This run uses the ASAP7 PDK with modified .lib files. The gates' delay, capacitance and power values were changed, so the results differ from those of the original ASAP7. The other PDK files (.lef, .gds, wire RC) are unchanged.

==> config.mk <==
export PLATFORM = asap7
export DESIGN_NAME = mbus_arbiter
export DESIGN_NICKNAME = d
export VERILOG_FILES = /design/src/rtl/mbus_arbiter_pkg.sv /design/src/rtl/mbus_arbiter_rr_pick.sv /design/src/rtl/mbus_arbiter.sv
export SDC_FILE = /design/constraint.sdc
export NUM_CORES = 1
export LEC_CHECK = 0
export ABC_AREA = 1
export BUFFER_PORTS_ARGS = -buffer_cell BUFx2_ASAP7_75t_R
export CORE_AREA = 1.5 1.5 13.6 13.8
export CORNER = WC
export DETAILED_ROUTE_END_ITERATION = 6
export DIE_AREA = 0 0 15.1 15.3
export HOLD_SLACK_MARGIN = 3.0
export PLACE_DENSITY = 0.72
export SLEW_MARGIN = 20
export SYNTH_ARGS = -nofsm -noshare
export SYNTH_HDL_FRONTEND = slang
export SYNTH_SLANG_ARGS = --single-unit
export WC_NLDM_LIB_FILES = /design/modified/asap7sc7p5t_AO_RVT_SS_nldm_211120.lib /design/modified/asap7sc7p5t_INVBUF_RVT_SS_nldm_220122.lib /design/modified/asap7sc7p5t_OA_RVT_SS_nldm_211120.lib /design/modified/asap7sc7p5t_SIMPLE_RVT_SS_nldm_211120.lib /design/modified/asap7sc7p5t_SEQ_RVT_SS_nldm_220123.lib
==> constraint.sdc <==
# times in ps, capacitances in fF
create_clock -name clk -period 1620 [get_ports clk]
set_input_delay 243 -clock clk [delete_from_list [all_inputs] [get_ports clk]]
set_output_delay 243 -clock clk [all_outputs]
set_load 2 [all_outputs]
==> src/rtl/mbus_arbiter_pkg.sv <==
// Shared definitions for the memory-bus arbiter: FSM state codes and the
// master-count bound that sizes the owner debug port.
package mbus_arbiter_pkg;

    typedef enum logic {
        ARB_IDLE   = 1'b0,
        ARB_LOCKED = 1'b1
    } arb_state_t;

    localparam int MAX_MASTERS = 8;
    localparam int OWNER_W     = $clog2(MAX_MASTERS);

    // Pointer advance with an explicit wrap compare so NREQ need not be a power of two.
    function automatic int wrap_inc(input int idx, input int n);
        return (idx == n - 1) ? 0 : idx + 1;
    endfunction

endpackage

==> src/rtl/mbus_arbiter_rr_pick.sv <==
// Round-robin picker: first requester at or after ptr, wrapping N-1 -> 0.
// Purely combinational so it can be reused by other request arbiters.
module rr_pick #(
    parameter int N  = 3,
    parameter int PW = $clog2(N)
) (
    input  logic [N-1:0]  req,
    input  logic [PW-1:0] ptr,
    output logic [N-1:0]  gnt,
    output logic [PW-1:0] idx,
    output logic          any
);

    always_comb begin
        int pos;
        gnt = '0;
        idx = '0;
        any = 1'b0;
        pos = 0;
        for (int off = 0; off < N; off++) begin
            pos = int'(ptr) + off;
            if (pos >= N) pos = pos - N;
            if (!any && req[PW'(pos)]) begin
                any            = 1'b1;
                gnt[PW'(pos)]  = 1'b1;
                idx            = PW'(pos);
            end
        end
    end

endmodule

==> src/rtl/mbus_arbiter.sv <==
// Per-cycle arbiter sharing one processor memory bus between NREQ masters,
// with optional master-0 priority, bounded lock bursts and read-valid strobes.
//
//   state      | meaning
//   ARB_IDLE   | round-robin (or master-0 priority) pick every cycle
//   ARB_LOCKED | lk_idx keeps the bus while it requests+locks, up to LOCK_MAX cycles
module mbus_arbiter
    import mbus_arbiter_pkg::*;
#(
    parameter int WIDTH    = 32,
    parameter int NREQ     = 3,
    parameter int PRIO0    = 0,
    parameter int READ_LAT = 1,
    parameter int LOCK_MAX = 8
) (
    input  logic                    clk,
    input  logic                    reset,
    input  logic [NREQ-1:0]         m_req,
    input  logic [NREQ-1:0]         m_lock,
    input  logic [NREQ-1:0]         m_wen,
    input  logic [NREQ*WIDTH-1:0]   m_addr,
    input  logic [NREQ*WIDTH-1:0]   m_dout,
    output logic [NREQ-1:0]         m_gnt,
    output logic [NREQ-1:0]         m_rvalid,
    output logic [WIDTH-1:0]        m_din,
    output logic [WIDTH-1:0]        bus_aout,
    output logic [WIDTH-1:0]        bus_dout,
    output logic                    bus_wen,
    input  logic [WIDTH-1:0]        bus_din,
    output logic [OWNER_W-1:0]      owner
);

    localparam int PW = $clog2(NREQ);
    localparam int CW = $clog2(LOCK_MAX + 1);

    arb_state_t        state, state_nxt;
    logic [PW-1:0]     ptr, ptr_nxt;
    logic [PW-1:0]     lk_idx, lk_idx_nxt;
    logic [CW-1:0]     lock_cnt, lock_cnt_nxt;
    logic [OWNER_W-1:0] owner_q;

    logic [NREQ-1:0]   rr_gnt, gnt;
    logic [PW-1:0]     rr_idx, gidx;
    logic              rr_any, gany;
    logic              hold;

    rr_pick #(.N(NREQ), .PW(PW)) u_rr_pick (
        .req (m_req),
        .ptr (ptr),
        .gnt (rr_gnt),
        .idx (rr_idx),
        .any (rr_any)
    );

    // Ptr already points past lk_idx while locked, so an exit cycle arbitrates from g+1.
    assign hold = (state == ARB_LOCKED) && m_req[lk_idx] && m_lock[lk_idx]
                  && (lock_cnt < CW'(LOCK_MAX));

    always_comb begin
        gnt          = '0;
        gidx         = '0;
        gany         = 1'b0;
        state_nxt    = state;
        ptr_nxt      = ptr;
        lk_idx_nxt   = lk_idx;
        lock_cnt_nxt = lock_cnt;
        if (hold) begin
            gnt[lk_idx]  = 1'b1;
            gidx         = lk_idx;
            gany         = 1'b1;
            lock_cnt_nxt = lock_cnt + CW'(1);
        end else begin
            if (PRIO0 != 0 && m_req[0]) begin
                gnt[0] = 1'b1;
                gidx   = '0;
                gany   = 1'b1;
            end else begin
                gnt  = rr_gnt;
                gidx = rr_idx;
                gany = rr_any;
            end
            state_nxt    = ARB_IDLE;
            lock_cnt_nxt = '0;
            if (gany) begin
                ptr_nxt = PW'(wrap_inc(int'(gidx), NREQ));
                if (m_lock[gidx]) begin
                    state_nxt    = ARB_LOCKED;
                    lock_cnt_nxt = CW'(1);
                    lk_idx_nxt   = gidx;
                end
            end
        end
    end

    always_ff @(posedge clk or posedge reset) begin
        if (reset) begin
            state    <= ARB_IDLE;
            ptr      <= '0;
            lk_idx   <= '0;
            lock_cnt <= '0;
            owner_q  <= '0;
        end else begin
            state    <= state_nxt;
            ptr      <= ptr_nxt;
            lk_idx   <= lk_idx_nxt;
            lock_cnt <= lock_cnt_nxt;
            if (gany) owner_q <= OWNER_W'(gidx);
        end
    end

    always_comb begin
        bus_aout = '0;
        bus_dout = '0;
        for (int i = 0; i < NREQ; i++) begin
            if (gnt[i]) begin
                bus_aout = bus_aout | m_addr[i*WIDTH +: WIDTH];
                bus_dout = bus_dout | m_dout[i*WIDTH +: WIDTH];
            end
        end
    end

    assign bus_wen = |(gnt & m_wen);
    assign m_gnt   = gnt;
    assign m_din   = bus_din;
    assign owner   = gany ? OWNER_W'(gidx) : owner_q;

    generate
        if (READ_LAT == 0) begin : g_rv_comb
            assign m_rvalid = gnt & ~m_wen;
        end else begin : g_rv_reg
            logic [NREQ-1:0] rvalid_q;
            always_ff @(posedge clk or posedge reset) begin
                if (reset) rvalid_q <= '0;
                else       rvalid_q <= gnt & ~m_wen;
            end
            assign m_rvalid = rvalid_q;
        end
    endgenerate

endmodule

==> asap7_excerpts/config.mk <==
# Excerpt of asap7/config.mk
# The design's config.mk overrides what is set with ?=.
export DONT_USE_CELLS          = *x1p*_ASAP7* *xp*_ASAP7*
export DONT_USE_CELLS          += SDF* ICG*
export IO_PLACER_H             ?= M4
export IO_PLACER_V             ?= M5
export MIN_ROUTING_LAYER       ?= M2
export MIN_CLK_ROUTING_LAYER   ?= M4
export MAX_ROUTING_LAYER       ?= M7
==> asap7_excerpts/tech.lef <==
# Excerpt of asap7/lef/asap7_tech_1x_201209.lef
LAYER M2
  TYPE ROUTING ;
  DIRECTION HORIZONTAL ;
  WIDTH 0.018 ;
  PITCH 0.045 0.036 ;
END M2
LAYER M3
  TYPE ROUTING ;
  DIRECTION VERTICAL ;
  PITCH 0.036 ;
  WIDTH 0.018 ;
END M3
LAYER M4
  TYPE ROUTING ;
  DIRECTION HORIZONTAL ;
  PITCH 0.048 ;
  WIDTH 0.024 ;
END M4
LAYER M5
  TYPE ROUTING ;
  DIRECTION VERTICAL ;
  PITCH 0.048 ;
  WIDTH 0.024 ;
END M5
LAYER M6
  TYPE ROUTING ;
  DIRECTION HORIZONTAL ;
  PITCH 0.064 ;
  WIDTH 0.032 ;
END M6
LAYER M7
  TYPE ROUTING ;
  DIRECTION VERTICAL ;
  PITCH 0.064 ;
  WIDTH 0.032 ;
  TYPE ROUTING ;
  DIRECTION VERTICAL ;
END M7
# Excerpt of asap7/lef/asap7sc7p5t_28_R_1x_220121a.lef
SITE asap7sc7p5t
  CLASS CORE ;
  SIZE 0.054 BY 0.270 ;
END asap7sc7p5t
==> asap7_excerpts/setRC.tcl <==
# Excerpt of asap7/setRC.tcl
# kohm/um and fF/um, for estimates until the routed wires are extracted.
set_layer_rc -layer M2 -resistance 4.62311E-02 -capacitance 1.84542E-01
set_layer_rc -layer M3 -resistance 3.63251E-02 -capacitance 1.53955E-01
set_layer_rc -layer M4 -resistance 2.03083E-02 -capacitance 1.89434E-01
set_layer_rc -layer M5 -resistance 1.93005E-02 -capacitance 1.71593E-01
set_layer_rc -layer M6 -resistance 1.18619E-02 -capacitance 1.76146E-01
set_layer_rc -layer M7 -resistance 1.25311E-02 -capacitance 1.47030E-01
set_wire_rc -signal -resistance 3.23151E-02 -capacitance 1.73323E-01
set_wire_rc -clock -resistance 5.13971E-02 -capacitance 1.44549E-01
==> asap7_excerpts/modified/cells.lib <==
/* modified .lib (not the original values) */
/* An excerpt, not the whole library; the values are the modified ones that the flow read. It holds,
   for a selection of cell families, the type with the most total area after synthesis (run 1). Some
   cells of the worst setup path after layout (run 1) are included. Delay tables are given for some
   arcs of that path, cut to the rows and columns near its slews and loads. Where several tables fit
   an arc's edges, the slowest sets its delay; tables that set no delay on this path are left out.
   Further tables are examples, with their first few index points only. Units and nominal
   conditions, the same in each file, are given once. Other cells, attributes and tables are
   omitted. */
/* /design/modified/asap7sc7p5t_AO_RVT_SS_nldm_211120.lib (modified) */
library (asap7sc7p5t_AO_RVT_SS_nldm_211120) {
  delay_model : table_lookup;
  capacitive_load_unit (1,ff);
  leakage_power_unit : "1pW";
  time_unit : "1ps";
  voltage_unit : "1V";
  input_threshold_pct_fall : 50;
  input_threshold_pct_rise : 50;
  nom_voltage : 0.63;
  output_threshold_pct_fall : 50;
  output_threshold_pct_rise : 50;
  slew_lower_threshold_pct_fall : 10;
  slew_lower_threshold_pct_rise : 10;
  slew_upper_threshold_pct_fall : 90;
  slew_upper_threshold_pct_rise : 90;
  lu_table_template (delay_template_7x7_x1) {
    variable_1 : input_net_transition;
    variable_2 : total_output_net_capacitance;
  }
  cell (AO21x1_ASAP7_75t_R) {
    area : 0.08748;
    leakage_power () {
      value : 989.253;
    }
    pin (Y) {
      direction : output;
      function : "(A1 * A2) + (B)";
      timing () {
        related_pin : "A1";
        timing_sense : positive_unate;
        timing_type : combinational;
        cell_fall (delay_template_7x7_x1) {
          index_1 ("10, 20");
          index_2 ("1.44, 2.88, 5.76");
          values ( \
            "48.5776, 59.336, 79.1135", \
            "52.4498, 63.249, 82.9657" \
          );
        }
      }
    }
    pin (A1) {
      direction : input;
      capacitance : 0.401315;
    }
    pin (A2) {
      direction : input;
      capacitance : 0.412037;
    }
    pin (B) {
      direction : input;
      capacitance : 0.41273;
    }
  }
}
/* /design/modified/asap7sc7p5t_INVBUF_RVT_SS_nldm_220122.lib (modified) */
library (asap7sc7p5t_INVBUF_RVT_SS_nldm_211120) {
  lu_table_template (delay_template_7x7_x1) {
    variable_1 : input_net_transition;
    variable_2 : total_output_net_capacitance;
  }
  cell (BUFx2_ASAP7_75t_R) {
    area : 0.0729;
    leakage_power () {
      value : 1395.57;
    }
    pin (Y) {
      direction : output;
      function : "A";
      timing () {
        related_pin : "A";
        timing_sense : positive_unate;
        timing_type : combinational;
        cell_fall (delay_template_7x7_x1) {
          index_1 ("5, 10");
          index_2 ("2.88, 5.76");
          values ( \
            "43.9787, 54.7222", \
            "46.2052, 56.9639" \
          );
        }
      }
    }
    pin (A) {
      direction : input;
      capacitance : 0.43559;
    }
  }
  cell (INVx1_ASAP7_75t_R) {
    area : 0.04374;
    leakage_power () {
      value : 735.444;
    }
    pin (Y) {
      direction : output;
      function : "!A";
    }
    pin (A) {
      direction : input;
      capacitance : 0.393561;
    }
  }
  cell (INVx2_ASAP7_75t_R) {
    area : 0.05832;
    pin (Y) {
      direction : output;
      function : "!A";
      timing () {
        related_pin : "A";
        timing_sense : negative_unate;
        timing_type : combinational;
        cell_rise (delay_template_7x7_x1) {
          index_1 ("10, 20, 40");
          index_2 ("2.88, 5.76");
          values ( \
            "13.5025, 21.4871", \
            "16.6743, 24.6551", \
            "22.3969, 31.1015" \
          );
        }
      }
    }
    pin (A) {
      direction : input;
      capacitance : 0.754365;
    }
  }
}
/* /design/modified/asap7sc7p5t_OA_RVT_SS_nldm_211120.lib (modified) */
library (asap7sc7p5t_OA_RVT_SS_nldm_211120) {
  lu_table_template (delay_template_7x7_x1) {
    variable_1 : input_net_transition;
    variable_2 : total_output_net_capacitance;
  }
  power_lut_template (power_template_7x7_x1) {
    variable_1 : input_transition_time;
    variable_2 : total_output_net_capacitance;
  }
  cell (OAI21x1_ASAP7_75t_R) {
    area : 0.11664;
    leakage_power () {
      value : 1966.49;
    }
    pin (Y) {
      direction : output;
      function : "(!A1 * !A2) + (!B)";
      timing () {
        related_pin : "B";
        timing_sense : negative_unate;
        timing_type : combinational;
        when : "(!A1 * A2)";
        cell_fall (delay_template_7x7_x1) {
          index_1 ("40, 80, 160, 320");
          index_2 ("0.72, 1.44");
          values ( \
            "15.5055, 18.6857", \
            "20.3561, 24.7797", \
            "27.1016, 32.9953", \
            "36.5282, 44.3874" \
          );
        }
      }
      internal_power () {
        related_pin : "B";
        when : "(!A1 * A2)";
        rise_power (power_template_7x7_x1) {
          index_1 ("5, 10, 20");
          index_2 ("0.72, 1.44, 2.88");
          values ( \
            "0.231679, 0.234577, 0.237121", \
            "0.227561, 0.230453, 0.234554", \
            "0.222007, 0.225903, 0.228637" \
          );
        }
      }
    }
    pin (A1) {
      direction : input;
      capacitance : 0.802027;
    }
    pin (A2) {
      direction : input;
      capacitance : 0.682006;
    }
    pin (B) {
      direction : input;
      capacitance : 0.910697;
    }
  }
}
/* /design/modified/asap7sc7p5t_SIMPLE_RVT_SS_nldm_211120.lib (modified) */
library (asap7sc7p5t_SIMPLE_RVT_SS_nldm_211120) {
  lu_table_template (delay_template_7x7_x1) {
    variable_1 : input_net_transition;
    variable_2 : total_output_net_capacitance;
  }
  power_lut_template (power_template_7x7_x1) {
    variable_1 : input_transition_time;
    variable_2 : total_output_net_capacitance;
  }
  cell (AND3x1_ASAP7_75t_R) {
    area : 0.08748;
    leakage_power () {
      value : 1161.01;
    }
    pin (Y) {
      direction : output;
      function : "(A * B * C)";
      timing () {
        related_pin : "A";
        timing_sense : positive_unate;
        timing_type : combinational;
        cell_rise (delay_template_7x7_x1) {
          index_1 ("5, 10, 20");
          index_2 ("0.72, 1.44, 2.88");
          values ( \
            "34.3048, 40.5453, 51.3717", \
            "35.5997, 41.8034, 52.6608", \
            "38.5679, 44.7899, 55.6396" \
          );
        }
      }
    }
    pin (A) {
      direction : input;
      capacitance : 0.373094;
    }
    pin (B) {
      direction : input;
      capacitance : 0.34757;
    }
    pin (C) {
      direction : input;
      capacitance : 0.347033;
    }
  }
  cell (NAND2x1_ASAP7_75t_R) {
    area : 0.08748;
    leakage_power () {
      value : 713.93;
    }
    pin (Y) {
      direction : output;
      function : "(!A) + (!B)";
      internal_power () {
        related_pin : "B";
        rise_power (power_template_7x7_x1) {
          index_1 ("5, 10, 20");
          index_2 ("0.72, 1.44, 2.88");
          values ( \
            "0.162576, 0.167661, 0.17136", \
            "0.155899, 0.162266, 0.166676", \
            "0.150714, 0.154148, 0.160578" \
          );
        }
      }
    }
    pin (A) {
      direction : input;
      capacitance : 0.841658;
    }
    pin (B) {
      direction : input;
      capacitance : 0.841244;
    }
  }
  cell (NAND2x2_ASAP7_75t_R) {
    area : 0.1458;
    pin (Y) {
      direction : output;
      function : "(!A) + (!B)";
      timing () {
        related_pin : "A";
        timing_sense : negative_unate;
        timing_type : combinational;
        cell_rise (delay_template_7x7_x1) {
          index_1 ("10, 20, 40");
          index_2 ("5.76, 11.52");
          values ( \
            "30.2172, 48.3915", \
            "33.6505, 51.9862", \
            "41.1956, 59.4361" \
          );
        }
      }
    }
    pin (A) {
      direction : input;
      capacitance : 1.63001;
    }
    pin (B) {
      direction : input;
      capacitance : 1.73896;
    }
  }
  cell (NOR2x1_ASAP7_75t_R) {
    area : 0.08748;
    leakage_power () {
      value : 919.72;
    }
    pin (Y) {
      direction : output;
      function : "(!A * !B)";
      timing () {
        related_pin : "B";
        timing_sense : negative_unate;
        timing_type : combinational;
        cell_fall (delay_template_7x7_x1) {
          index_1 ("10, 20, 40");
          index_2 ("0.72, 1.44");
          values ( \
            "10.5558, 13.8783", \
            "13.7588, 17.1601", \
            "18.332, 22.9635" \
          );
        }
      }
    }
    pin (A) {
      direction : input;
      capacitance : 0.893195;
    }
    pin (B) {
      direction : input;
      capacitance : 0.907871;
    }
  }
  cell (OR5x1_ASAP7_75t_R) {
    area : 0.11664;
    leakage_power () {
      value : 663.449;
    }
    pin (Y) {
      direction : output;
      function : "(A) + (B) + (C) + (D) + (E)";
      timing () {
        related_pin : "A";
        timing_sense : positive_unate;
        timing_type : combinational;
        cell_rise (delay_template_7x7_x1) {
          index_1 ("5, 10, 20");
          index_2 ("0.72, 1.44");
          values ( \
            "20.8945, 25.3756", \
            "22.4762, 26.9614", \
            "25.8035, 30.2665" \
          );
        }
      }
    }
    pin (A) {
      direction : input;
      capacitance : 0.425091;
    }
    pin (B) {
      direction : input;
      capacitance : 0.38257;
    }
    pin (C) {
      direction : input;
      capacitance : 0.381211;
    }
    pin (D) {
      direction : input;
      capacitance : 0.382337;
    }
    pin (E) {
      direction : input;
      capacitance : 0.41507;
    }
  }
  cell (TIEHIx1_ASAP7_75t_R) {
    area : 0.04374;
    leakage_power () {
      value : 1.2188;
    }
    pin (H) {
      direction : output;
      function : "1";
    }
  }
}
/* /design/modified/asap7sc7p5t_SEQ_RVT_SS_nldm_220123.lib (modified) */
library (asap7sc7p5t_SEQ_RVT_SS_nldm_220123) {
  lu_table_template (delay_template_7x7) {
    variable_1 : input_net_transition;
    variable_2 : total_output_net_capacitance;
  }
  power_lut_template (passive_power_template_7x1) {
    variable_1 : input_transition_time;
  }
  cell (DFFASRHQNx1_ASAP7_75t_R) {
    area : 0.37908;
    leakage_power () {
      value : 3764.13;
    }
    pin (QN) {
      direction : output;
      function : "IQN";
      timing () {
        related_pin : "CLK";
        timing_sense : non_unate;
        timing_type : rising_edge;
        cell_rise (delay_template_7x7) {
          index_1 ("5, 10, 20");
          index_2 ("0.72, 1.44");
          values ( \
            "82.1981, 91.0607", \
            "84.2059, 93.0845", \
            "88.2588, 97.1459" \
          );
        }
      }
    }
    pin (CLK) {
      direction : input;
      capacitance : 0.295108;
      internal_power () {
        when : "(!D * !RESETN * !SETN * !QN)";
        rise_power (passive_power_template_7x1) {
          index_1 ("5, 10");
          values ( \
            "0.178305, 0.176985" \
          );
        }
      }
    }
    pin (D) {
      direction : input;
      capacitance : 0.358911;
    }
    pin (RESETN) {
      direction : input;
      capacitance : 0.478737;
    }
    pin (SETN) {
      direction : input;
      capacitance : 0.697959;
    }
    ff (IQN,IQNN) {
      clear : "!SETN";
      clocked_on : "CLK";
      next_state : "!D";
      preset : "!RESETN";
    }
  }
}
The following results are with the modified .lib, not the original.
# Word level (Yosys, flattened, before mapping)
# Cells that the tools add are included.
# op_classes
mux	51
n_reduce_logical	14
bitwise_logic	10
addsub	7
eq_ne	1
n_lt_le_gt_ge	13
# op_table
op	count
$mux 32	6
$or 32x32->32	4
$mux 1	21
$mux 2	8
$mux 3	5
$bmux 1 s2	6
$lt 2x4->1 const B	3
$logic_and 1x1->1	9
$demux 1 s2	4
$ge 2x1->1 const B	4
$and 3x3->3	2
$ge 3x2->1 const B	2
$lt 2x3->1 const B	2
$or 3x3->3	2
$add 4x1->4 const B	1
$lt 4x4->1 const B	1
$mux 4	1
$sub 2x1->2 const B	2
$add 2x1->3 const B	1
$add 2x2->3 const B	1
$not 3->3	1
$reduce_and 3->1	1
$reduce_or 3->1	1
$add 2x1->2 const B	1
other kinds (6)	7
# totals
output_inout_bits	106
ff_bits	15

# Logic depth before layout (Yosys ltp)
# Gate-level depths: netlist (run 1).
# logic_depth
ltp_word	18
mapped_depth	14

# Cells and area by module
# Synthesis (run 1) repeated with hierarchy kept, for this count alone.
# unflattened
hier_cells	472
area_unflattened_um2	63.438
# modules_own_cells
mod	cells_per_inst	n_inst	area_per_inst_um2
mbus_arbiter	433	1	59.895
rr_pick	39	1	3.543

# Least setup slack after synthesis (run 1)
# OpenSTA, ideal clock, no wires.
# synth_timing
path_type	input-to-output
start	input port m_req[2]
end	output port bus_aout[11]
t_arrival_ps	565.6
setup_slack_ps	811.4
required_ps	1377.0
cell_stages	9
path_cell_list	INVx2 > NOR2x1 > AO21x1 > NAND2x2 > NOR2x2 > BUFx6f > BUFx3 > NAND2x1 > NAND3x2
# synth_via
elab_chain_len	16
word_cells_on_any_way	31
classes_between	mux: 20; bitwise: 4; reduce/logical: 7
# synth_rtl
element	line_no	rtl
start, declared	mbus_arbiter.sv:18	input logic [NREQ-1:0] m_req,
$bmux 1 s2	mbus_arbiter_rr_pick.sv:23	if (!any && req[PW'(pos)]) begin
$mux 1 (implied by the code) (2 in series)	mbus_arbiter_rr_pick.sv:23	
$mux 1	mbus_arbiter_rr_pick.sv:23	
$logic_not 1->1	mbus_arbiter_rr_pick.sv:23	
$logic_and 1x1->1	mbus_arbiter_rr_pick.sv:23	
$mux 1	mbus_arbiter_rr_pick.sv:23	
$logic_not 1->1	mbus_arbiter_rr_pick.sv:23	
$logic_and 1x1->1	mbus_arbiter_rr_pick.sv:23	
$mux 3	mbus_arbiter_rr_pick.sv:23	
$mux 3 *	mbus_arbiter.sv:67	if (hold) begin
$mux 32	mbus_arbiter.sv:115	if (gnt[i]) begin
$or 32x32->32	mbus_arbiter.sv:116	bus_aout = bus_aout | m_addr[i*WIDTH +: WIDTH];
$mux 32	mbus_arbiter.sv:115	
$or 32x32->32	mbus_arbiter.sv:116	
$mux 32 *	mbus_arbiter.sv:115	
end, declared	mbus_arbiter.sv:26	output logic [WIDTH-1:0] bus_aout,
# Mark *: on every way between the ends. The rest lies on a longest branch, timed or not. The select of a mux whose other input is x is not followed.

# Final worst setup path (run 1)
# layout_timing
start	input port m_req[2]
end	output port bus_aout[19]
# Same word-level chain as after synthesis.

# Cells and area after synthesis (run 1), for the excerpt's cell types
# synth_cell_usage
lib_cell	count	total_area_um2
NAND2x1	125	10.935
OAI21x1	91	10.614
DFFASRHQNx1	15	5.686
BUFx2	43	3.135
NAND2x2	18	2.624
NOR2x1	19	1.662
INVx1	32	1.400
OR5x1	3	0.350
AND3x1	3	0.262
AO21x1	2	0.175
INVx2	3	0.175
TIEHIx1	1	0.044
other types (13)	100	18.517
total	455	55.579

# Cell delays on the worst setup path of the routed design (run 1)
# With extracted wires. A load is pins plus wire; the timer also models wire resistance, so a delay can differ from the table's value at that load.
# layout_path_start
path_type	input-to-output
port_arrival_ps	243.0
# layout_arcs
lib_cell	pins	edges	input_wire_delay_ps	input_slew_ps	load_cap_fF	cell_delay_ps
BUFx2	A to Y	fall to fall	0.0	0.1	3.85	45.2
INVx2	A to Y	fall to rise	0.4	37.2	3.89	24.5
NOR2x1	B to Y	rise to fall	0.3	31.4	0.46	14.9
AO21x1	A1 to Y	fall to fall	0.0	17.9	1.65	53.1
NAND2x2	A to Y	fall to rise	0.1	35.5	9.60	51.2
OAI21x1	B to Y	rise to fall	0.4	80.9	1.27	23.8
INVx3	A to Y	fall to rise	0.1	25.2	28.43	56.4
BUFx3	A to Y	rise to rise	13.9	136.2	28.68	148.3
OAI21x1	A2 to Y	rise to fall	12.7	211.9	2.24	36.6
NAND3x2	B to Y	fall to rise	0.2	43.5	0.73	28.1
BUFx2	A to Y	rise to rise	0.1	33.8	2.48	52.1
# layout_capture
t_arrival_ps	805.8
required_ps	1377.0
setup_slack_ps	571.2

The following results are with the modified .lib, not the original.
==> impl_metrics.env, run 1 <==
export IMPL_fp_dieW_um=15.10
export IMPL_tightest_slew_ps=231.0
export IMPL_path_max_fanout=34
export IMPL_drt_iter0_drc=101
export IMPL_clkTransAtPathRegs_ps=32
export IMPL_hold_path_class="register to register"
export IMPL_leakage_nw=577.5
export IMPL_regArea_um2=5.686
export IMPL_synth_cell_types=25
export IMPL_slew_headroom=0.2780
export IMPL_ctsResizeCount=0
export IMPL_fp_row_count=45
export IMPL_critPathArrivalTime_ps=806
export IMPL_start_kind="input pin"
export IMPL_syn_avg_cell_area_um2=0.1222
export IMPL_h_tree_depth=1
export IMPL_fillers=760
export IMPL_synth_top_area_frac=0.1967
export IMPL_drive_above_1_share=0.4877
export IMPL_required_ps=1377
export IMPL_yosysSeqAreaShare=0.1023
export IMPL_setup_viol=0
export IMPL_syn_area_um2=55.58
export IMPL_synth_top_area_cell="NAND2x1"
export IMPL_via_per_inst=6.383
export IMPL_first_pass_iters=2
export IMPL_yosys_warnings=1
export IMPL_place_hpwl_mm=1.566
export IMPL_crit_path_end_kind="output port"
export IMPL_critPathKind="input pin to output port"
export IMPL_irDropWorstVdd_v=0.001294
export IMPL_rsz0062_at_grt="no"
export IMPL_grt_pass1_wl_mm=2.693
export IMPL_clkSinkCount=15
export IMPL_final_cells=781
export IMPL_initial_core_util=0.3799
export IMPL_slew_viol_final=0
export IMPL_cts_made_buffers=3
export IMPL_area_growth_synth_to_final_pct=32.79
export IMPL_numPortBuffers=276
export IMPL_synthTopCellsByArea="NAND2x1 (20%), OAI21x1 (19%), NAND3x2 (13%)"
export IMPL_ctsLongestPathBuffers=2
export IMPL_finalCritPeriodShare=0.6474
export IMPL_max_freq_ghz=0.9534
export IMPL_dpl_cell_count=777
export IMPL_grt_total_usage=0.09079
export IMPL_first_global_vias=5078
export IMPL_diodes=0
export IMPL_cts_root_buf="BUFx4"
export IMPL_die_y_um=15.30
export IMPL_outcome="complete, no violations"
export IMPL_core_area_um2=146.3
export IMPL_post_drt_wl_per_cell_um=2.260
export IMPL_max_cap_viol_count=0
export IMPL_cts_tree="built"
export IMPL_max_stage_delay_ps=148
export IMPL_drtAntennaViolNets=0
export IMPL_setup_tns_ps=0
export IMPL_fin_skew_ps=3.138
export IMPL_synth_seq_cells=15
export IMPL_layout_nets=927
export IMPL_dieArea_um2=231.0
export IMPL_pwr_density_cell_mw_per_mm2=2830
export IMPL_period_minus_slack_ps=1049
export IMPL_place_congestion=0.6413
export IMPL_grt_overflow=0
export IMPL_vias=4985
export IMPL_remaining_drc_errors=0
export IMPL_critPathBufInv=5
export IMPL_routed_wirelength_mm=1.765
export IMPL_worstPathCellList="BUFx2, INVx2, NOR2x1, AO21x1, NAND2x2, OAI21x1, INVx3, BUFx3, OAI21x1, NAND3x2, BUFx2"
export IMPL_grt_max_degree=40
export IMPL_path_delay_family="buffers and inverters"
export IMPL_clock_latency_ps=95
export IMPL_holdBufCountCts=0
export IMPL_netlist_instances=455
export IMPL_hold_violations=0
export IMPL_io_pins=341
export IMPL_multiInputGateArea_um2=42.05
export IMPL_cts_setup_buffers=0
export IMPL_slowest_stage="BUFx3"
[cell families (layout without fill, tap and decap cells)]
family	Yosys count	count (layout)	synth area share
other	1	15	0.0007870
AO/OA/AOI/OAI	97	97	0.2062
AND/OR/NAND/NOR	242	242	0.5504
flip-flops	15	15	0.1023
buffers and inverters	100	322	0.1403
[worst register-to-register path, stage delays in order (launching register included)]
cell,delay (ps)
DFFASRHQNx1,121
INVx1,33
NOR2x1,18
AO21x1,47
NAND2x2,37
NOR2x2,99
BUFx6f,134
INVx1,70
OAI21x1,12
INVx1,12
OAI21x1,9
[worst paths after layout]
kind	start	cells past startpoint	slack, ps	endpoint
max in group asynchronous	reset	2	1413	ptr[0]
setup / recovery	m_req[2]	11	571	bus_aout[19]
min in group asynchronous	reset	2	175	m_rvalid[1]
hold / removal	owner_q[0]	1	75	owner_q[0]
setup reg to reg	lk_idx[0]	10	1000	owner_q[1]
hold reg to reg	owner_q[0]	1	75	owner_q[0]
[power by group]
group	switching [mW]	leakage, nW	internal [mW]
Sequential	0.00299	29.3	0.00959
Clock	0.00205	4.03	0.00243
Combinational	0.112	544	0.0793
Total	0.117	578	0.0914
[synthesized netlist by cell type]
master,count
AND2x2,1
BUFx2,43
DFFASRHQNx1,15
OR3x1,1
OAI22x1,3
INVx1,32
NOR3x1,3
NOR2x1,19
NAND3x2,24
INVx4,1
BUFx6f,5
BUFx12f,5
BUFx3,11
NAND2x1,125
TIEHIx1,1
OA221x2,1
NAND2x2,18
INVx2,3
OR2x2,1
NOR2x2,3
AND3x1,3
NAND3x1,41
AO21x1,2
OR5x1,3
OAI21x1,91
[cell type report]
type,instances,area share
timing repair buffer,282,0.2813
tie,15,0.008890
clock inverter,1,0.0005927
multi-input combinational,339,0.5697
clock buffer,3,0.004149
inverter,36,0.02272
tap,90,0.03556
sequential,15,0.07704
[sequential cells by signal, summed over array words and instances (netlist names)]
signal	count
lock_cnt	4
ptr	2
state	1
m_rvalid	3
owner_q	3
lk_idx	2
[per-stage QoR]
step                      worst slack (ps)  instance area (µm²)  total power, mW  hold slack [ps]  utilization
after global routing                 546.5                73.80           0.2202            78.50       0.5044
after floorplan                      811.4                56.19           0.1668            80.95            -
after detailed placement             576.0                73.45           0.2064            75.30       0.5020
after CTS                            575.9                73.80           0.2110            75.32       0.5044
final                                571.2                73.80           0.2089            75.16       0.5044
after global placement               586.3                73.45           0.2038            75.40       0.5020
[layer usage]
metal | vias to the layer above | wire (µm) | global-route usage
M2 | 2474 | 569 | 0.1846
M4 | 202 | 218 | 0.03697
M7 | - | 0 | 0
M1 | 1881 | - | -
M6 | 0 | 9 | 0.004630
M5 | 16 | 206 | 0.05535
M3 | 412 | 762 | 0.1674
[layout by cell type, fill, tap and decap left out, types with 2 or more instances in the layout]
master       Yosys  layout
AND3x1           3       3
AO21x1           2       2
BUFx2           43     276
BUFx3           11       4
BUFx4            0       3
BUFx6f           5       2
DFFASRHQNx1     15      15
INVx1           32      33
INVx2            3       2
NAND2x1        125     125
NAND2x2         18      18
NAND3x1         41      41
NAND3x2         24      24
NOR2x1          19      19
NOR2x2           3       3
NOR3x1           3       3
OAI21x1         91      91
OAI22x1          3       3
OR5x1            3       3
TIEHIx1          1      15
Note: power is estimated with default switching activity, not from simulation.
==> run 2: changes to the inputs <==
==> constraint.sdc (replaced) <==
# times in ps, capacitances in fF
create_clock -name clk -period 1070 [get_ports clk]
set_input_delay 160.5 -clock clk [delete_from_list [all_inputs] [get_ports clk]]
set_output_delay 160.5 -clock clk [all_outputs]
set_load 2 [all_outputs]
The following results are with the modified .lib, not the original.
==> impl_metrics.env, run 2 (synthesis gave the netlist of run 1 again) <==
export IMPL_pre_cts_ws_ps=201.7
export IMPL_ctsLongestPathBuffers=2
export IMPL_critPathKind="register to output port"
export IMPL_post_dp_cell_area_um2=74.15
export IMPL_grt_pass1_wl_mm=2.620
export IMPL_irDropWorstVdd_v=0.002165
export IMPL_routed_wirelength_mm=1.762
export IMPL_critPathArrivalTime_ps=752
export IMPL_holdWs_ps=75.47
export IMPL_top_register="lock_cnt"
export IMPL_finalCritPeriodShare=0.8527
export IMPL_drtAntennaViolNets=0
export IMPL_drive_above_1_share=0.4892
export IMPL_ctsResizeCount=0
export IMPL_max_cap_viol_count=0
export IMPL_initial_core_util=0.3799
export IMPL_drt_iter0_drc=66
export IMPL_layout_nets=929
export IMPL_dieArea_um2=231.0
export IMPL_grt_overflow=0
export IMPL_first_pass_iters=4
export IMPL_area_growth_synth_to_final_pct=34.05
export IMPL_via_per_inst=6.332
export IMPL_cts_made_buffers=3
export IMPL_pwr_density_cell_mw_per_mm2=4297
export IMPL_period_minus_slack_ps=912.4
export IMPL_setup_tns_ps=0
export IMPL_place_congestion=0.6208
export IMPL_regArea_um2=5.686
export IMPL_setup_slack_ps=157.6
export IMPL_post_drt_wl_per_cell_um=2.250
export IMPL_io_pins=341
export IMPL_setup_viol=0
export IMPL_stdcell_area_um2=74.50
export IMPL_layout_common_cells="BUFx2 (276), NAND2x1 (125), OAI21x1 (91)"
export IMPL_pwr_share_comb=0.920
export IMPL_fp_row_count=45
export IMPL_vias=4958
export IMPL_slew_viol_final=0
export IMPL_clkPwrFrac=0.021
export IMPL_slew_headroom=0.2546
export IMPL_largest_reg_flops=4
export IMPL_tightest_slew_ps=238.5
export IMPL_required_ps=910
export IMPL_seqPwrFrac=0.059
export IMPL_cts_setup_buffers=0
export IMPL_cts_root_buf="BUFx4"
export IMPL_fin_skew_ps=4.314
export IMPL_p_switching_uw=178.1
export IMPL_fp_dieW_um=15.10
export IMPL_core_area_um2=146.3
export IMPL_die_y_um=15.30
export IMPL_rsz0062_at_grt="no"
export IMPL_diodes=0
export IMPL_path_max_fanout=35
export IMPL_numPortBuffers=276
export IMPL_start_kind="register"
export IMPL_h_tree_depth=1
export IMPL_max_freq_ghz=1.096
export IMPL_grt_total_usage=0.08839
export IMPL_fillers=748
export IMPL_hold_path_class="register to register"
export IMPL_remaining_drc_errors=0
export IMPL_first_global_vias=4987
export IMPL_clock_latency_ps=95
export IMPL_outcome="complete, no violations"
export IMPL_holdBufCountCts=0
export IMPL_clkTransAtPathRegs_ps=32
export IMPL_clkSinkCount=15
export IMPL_place_hpwl_mm=1.579
export IMPL_grt_max_degree=36
export IMPL_hold_violations=0
export IMPL_internal_power_uw=141.4
export IMPL_leakage_nw=597.1
export IMPL_multiInputGateArea_um2=42.05
export IMPL_cts_tree="built"
export IMPL_layout_commonest_cell="BUFx2"
export IMPL_p_sw_frac=0.5563
export IMPL_crit_path_end_kind="output port"
## run 2: through the flow
step	util	total power [mW]	std cells
after floorplan	-	0.2523	469
after global placement	0.5024	0.3090	777
after detailed placement	0.5068	0.3167	779
after CTS	0.5092	0.3235	783
after global routing	0.5092	0.3373	783
final	0.5092	0.3201	783
## run 2: worst paths after layout
kind                       startpoint            to  slack, ps  cells past startpoint
hold reg to reg            owner_q[0]    owner_q[0]         75                      1
setup / recovery               ptr[0]  bus_aout[13]        158                     12
setup reg to reg               ptr[0]   m_rvalid[1]        520                     12
min in group asynchronous       reset   m_rvalid[0]         93                      2
hold / removal             owner_q[0]    owner_q[0]         75                      1
max in group asynchronous       reset    owner_q[2]        944                      2
## run 2: per-layer routing
layer  track usage  wire length (µm)  up-vias
M1               -                 -     1885
M2          0.1806               567     2458
M3          0.1612               746      401
M4         0.03885               235      196
M5         0.05212               203       18
M6        0.004630                 9        0
M7               0                 0        -
## run 2: power by group through the flow
stage                     registers [mW]  logic (mW)  clock network (mW)
after floorplan                   0.0177       0.235                   0
after global placement            0.0191       0.290                   0
after detailed placement          0.0192       0.298                   0
after CTS                         0.0189       0.298             0.00675
after global routing              0.0192       0.311             0.00726
final                             0.0189       0.295             0.00661
## run 2: worst max-delay path, stage by stage (launching register included)
cell and delay (ps):
DFFASRHQNx1 149, NOR2x1 60, OAI21x1 27, INVx1 20, NOR2x2 18, OAI21x1 18, OAI21x1 16, OAI21x1 17
OAI21x1 45, BUFx6f 131, NAND2x1 51, NAND3x2 27, BUFx2 50
## run 2: area by class of cell
type	count	area share
multi-input cells	339	0.5644
repair buffers	284	0.2881
flip-flops and latches	15	0.07632
well taps	90	0.03523
inverters	36	0.02250
tie cells	15	0.008806
clock buffers	3	0.004110
clock inverters	1	0.0005871
==> run 3: changes to the inputs <==
--- a/config.mk
+++ b/config.mk
@@ -7,12 +7,13 @@
 export LEC_CHECK = 0
 export ABC_AREA = 1
 export BUFFER_PORTS_ARGS = -buffer_cell BUFx2_ASAP7_75t_R
-export CORE_AREA = 1.5 1.5 13.6 13.8
+export CORE_AREA = 1.5 1.5 13 13.2
 export CORNER = WC
 export DETAILED_ROUTE_END_ITERATION = 6
-export DIE_AREA = 0 0 15.1 15.3
+export DIE_AREA = 0 0 14.5 14.7
+export GPL_TIMING_DRIVEN = 0
 export HOLD_SLACK_MARGIN = 3.0
-export PLACE_DENSITY = 0.72
+export PLACE_DENSITY = 0.79
 export SLEW_MARGIN = 20
 export SYNTH_ARGS = -nofsm -noshare
 export SYNTH_HDL_FRONTEND = slang
The following results are with the modified .lib, not the original.
==> impl_metrics.env, run 3 (synthesis gave the netlist of run 1 again) <==
export IMPL_outcome="complete, no violations"
export IMPL_drt_iter0_drc=53
export IMPL_hold_path_class="register to register"
export IMPL_clkTransAtPathRegs_ps=31
export IMPL_finalCritPeriodShare=0.7599
export IMPL_ctsResizeCount=0
export IMPL_place_hpwl_mm=1.804
export IMPL_crit_path_end_kind="output port"
export IMPL_fin_skew_ps=2.942
export IMPL_vias=5396
export IMPL_remaining_drc_errors=0
export IMPL_fin_util=0.6274
export IMPL_critPathKind="register to output port"
export IMPL_pwr_density_cell_mw_per_mm2=4191
export IMPL_first_pass_iters=3
export IMPL_max_cap_viol_count=0
export IMPL_layout_common_cells="BUFx2 (351), NAND2x1 (125), OAI21x1 (91)"
export IMPL_ctsLongestPathBuffers=2
export IMPL_diodes=0
export IMPL_dieArea_um2=213.2
export IMPL_cts_tree="built"
export IMPL_required_ps=910
export IMPL_rsz0062_at_grt="no"
export IMPL_layout_nets=1017
export IMPL_grt_total_usage=0.1090
export IMPL_h_tree_depth=1
export IMPL_cts_root_buf="BUFx4"
export IMPL_clock_latency_ps=94
export IMPL_critPathArrivalTime_ps=653
export IMPL_setup_tns_ps=0
export IMPL_hold_violations=0
export IMPL_drtAntennaViolNets=0
export IMPL_max_freq_ghz=1.230
export IMPL_slew_viol_final=0
export IMPL_place_congestion=0.5990
export IMPL_setup_slack_ps=256.9
export IMPL_core_area_um2=129.8
export IMPL_first_global_vias=5378
export IMPL_path_max_fanout=10
export IMPL_fp_dieW_um=14.50
export IMPL_fp_row_count=42
export IMPL_top_register="lock_cnt"
export IMPL_numPortBuffers=308
export IMPL_holdBufCountCts=0
export IMPL_grt_overflow=0
export IMPL_fillers=698
export IMPL_routed_wirelength_mm=1.986
export IMPL_clkSinkCount=15
export IMPL_pre_cts_ws_ps=273.6
export IMPL_via_per_inst=6.238
export IMPL_period_minus_slack_ps=813.1
export IMPL_grt_max_degree=16
export IMPL_irDropWorstVdd_v=0.001448
export IMPL_leakage_nw=688.1
export IMPL_cts_setup_buffers=0
export IMPL_drive_above_1_share=0.5467
export IMPL_tightest_slew_ps=122.1
export IMPL_initial_core_util=0.4281
export IMPL_largest_reg_flops=4
export IMPL_multiInputGateArea_um2=42.05
export IMPL_grt_pass1_wl_mm=2.961
export IMPL_slew_headroom=0.6185
export IMPL_area_growth_synth_to_final_pct=46.54
export IMPL_io_pins=341
export IMPL_layout_commonest_cell="BUFx2"
export IMPL_start_kind="register"
export IMPL_die_y_um=14.70
export IMPL_regArea_um2=5.686
export IMPL_post_drt_wl_per_cell_um=2.296
export IMPL_setup_viol=0
export IMPL_cts_made_buffers=3
-- run 3: final timing paths --
| path | from | end | slack [ps] | depth (start not counted) |
|---|---|---|---|---|
| hold / removal | owner_q[0] | owner_q[0] | 78 | 1 |
| max in group asynchronous | reset | lk_idx[1] | 947 | 2 |
| hold reg to reg | owner_q[0] | owner_q[0] | 78 | 1 |
| min in group asynchronous | reset | owner_q[0] | 93 | 2 |
| setup / recovery | lk_idx[0] | bus_aout[11] | 257 | 10 |
| setup reg to reg | lk_idx[0] | m_rvalid[0] | 565 | 10 |
-- run 3: stage by stage --
| step | power, mW | hold slack (ps) | area (µm²) | instances |
|---|---|---|---|---|
| 6_report | 0.3413 | 77.61 | 81.44 | 865 |
| 4_1_cts | 0.3450 | 79.10 | 81.44 | 865 |
| 5_1_grt | 0.3597 | 80.15 | 81.44 | 865 |
| 3_3_place_gp | 0.3344 | 76.76 | 81.09 | 861 |
| 3_5_place_dp | 0.3379 | 76.45 | 81.09 | 861 |
| 2_1_floorplan | 0.2523 | 80.95 | 56.19 | 469 |
-- run 3: worst max-delay path, cell delays in order (launching register included) --
cell,delay [ps]
DFFASRHQNx1,125
INVx1,33
NOR2x1,20
AO21x1,54
NAND2x2,53
NOR2x2,34
BUFx6f,55
BUFx3,69
NAND2x1,43
NAND3x2,19
BUFx2,48
-- run 3: power by group --
part,total [mW],internal (mW),leakage [nW],switching (mW)
clock network,0.00671,0.00368,4.03,0.00302
logic,0.317,0.137,655,0.179
registers,0.0180,0.0145,29.3,0.00340
-- run 3: cell type report --
cell class | instances | share of cell area
tie cells | 15 | 0.008056
well taps | 84 | 0.03008
clock buffers | 3 | 0.003759
repair buffers | 308 | 0.2757
multi-input cells | 339 | 0.5163
inverters | 36 | 0.02041
clock inverters | 1 | 0.0005371
plain buffers | 64 | 0.07537
flip-flops and latches | 15 | 0.06982
-- run 3: per-layer routing --
layer | up-vias | GRT usage | wire, µm
M7 | - | 0 | 0
M6 | 0 | 0 | 0
M5 | 2 | 0.05886 | 199
M4 | 163 | 0.05577 | 297
M3 | 482 | 0.1990 | 819
M2 | 2689 | 0.2246 | 669
M1 | 2060 | - | -
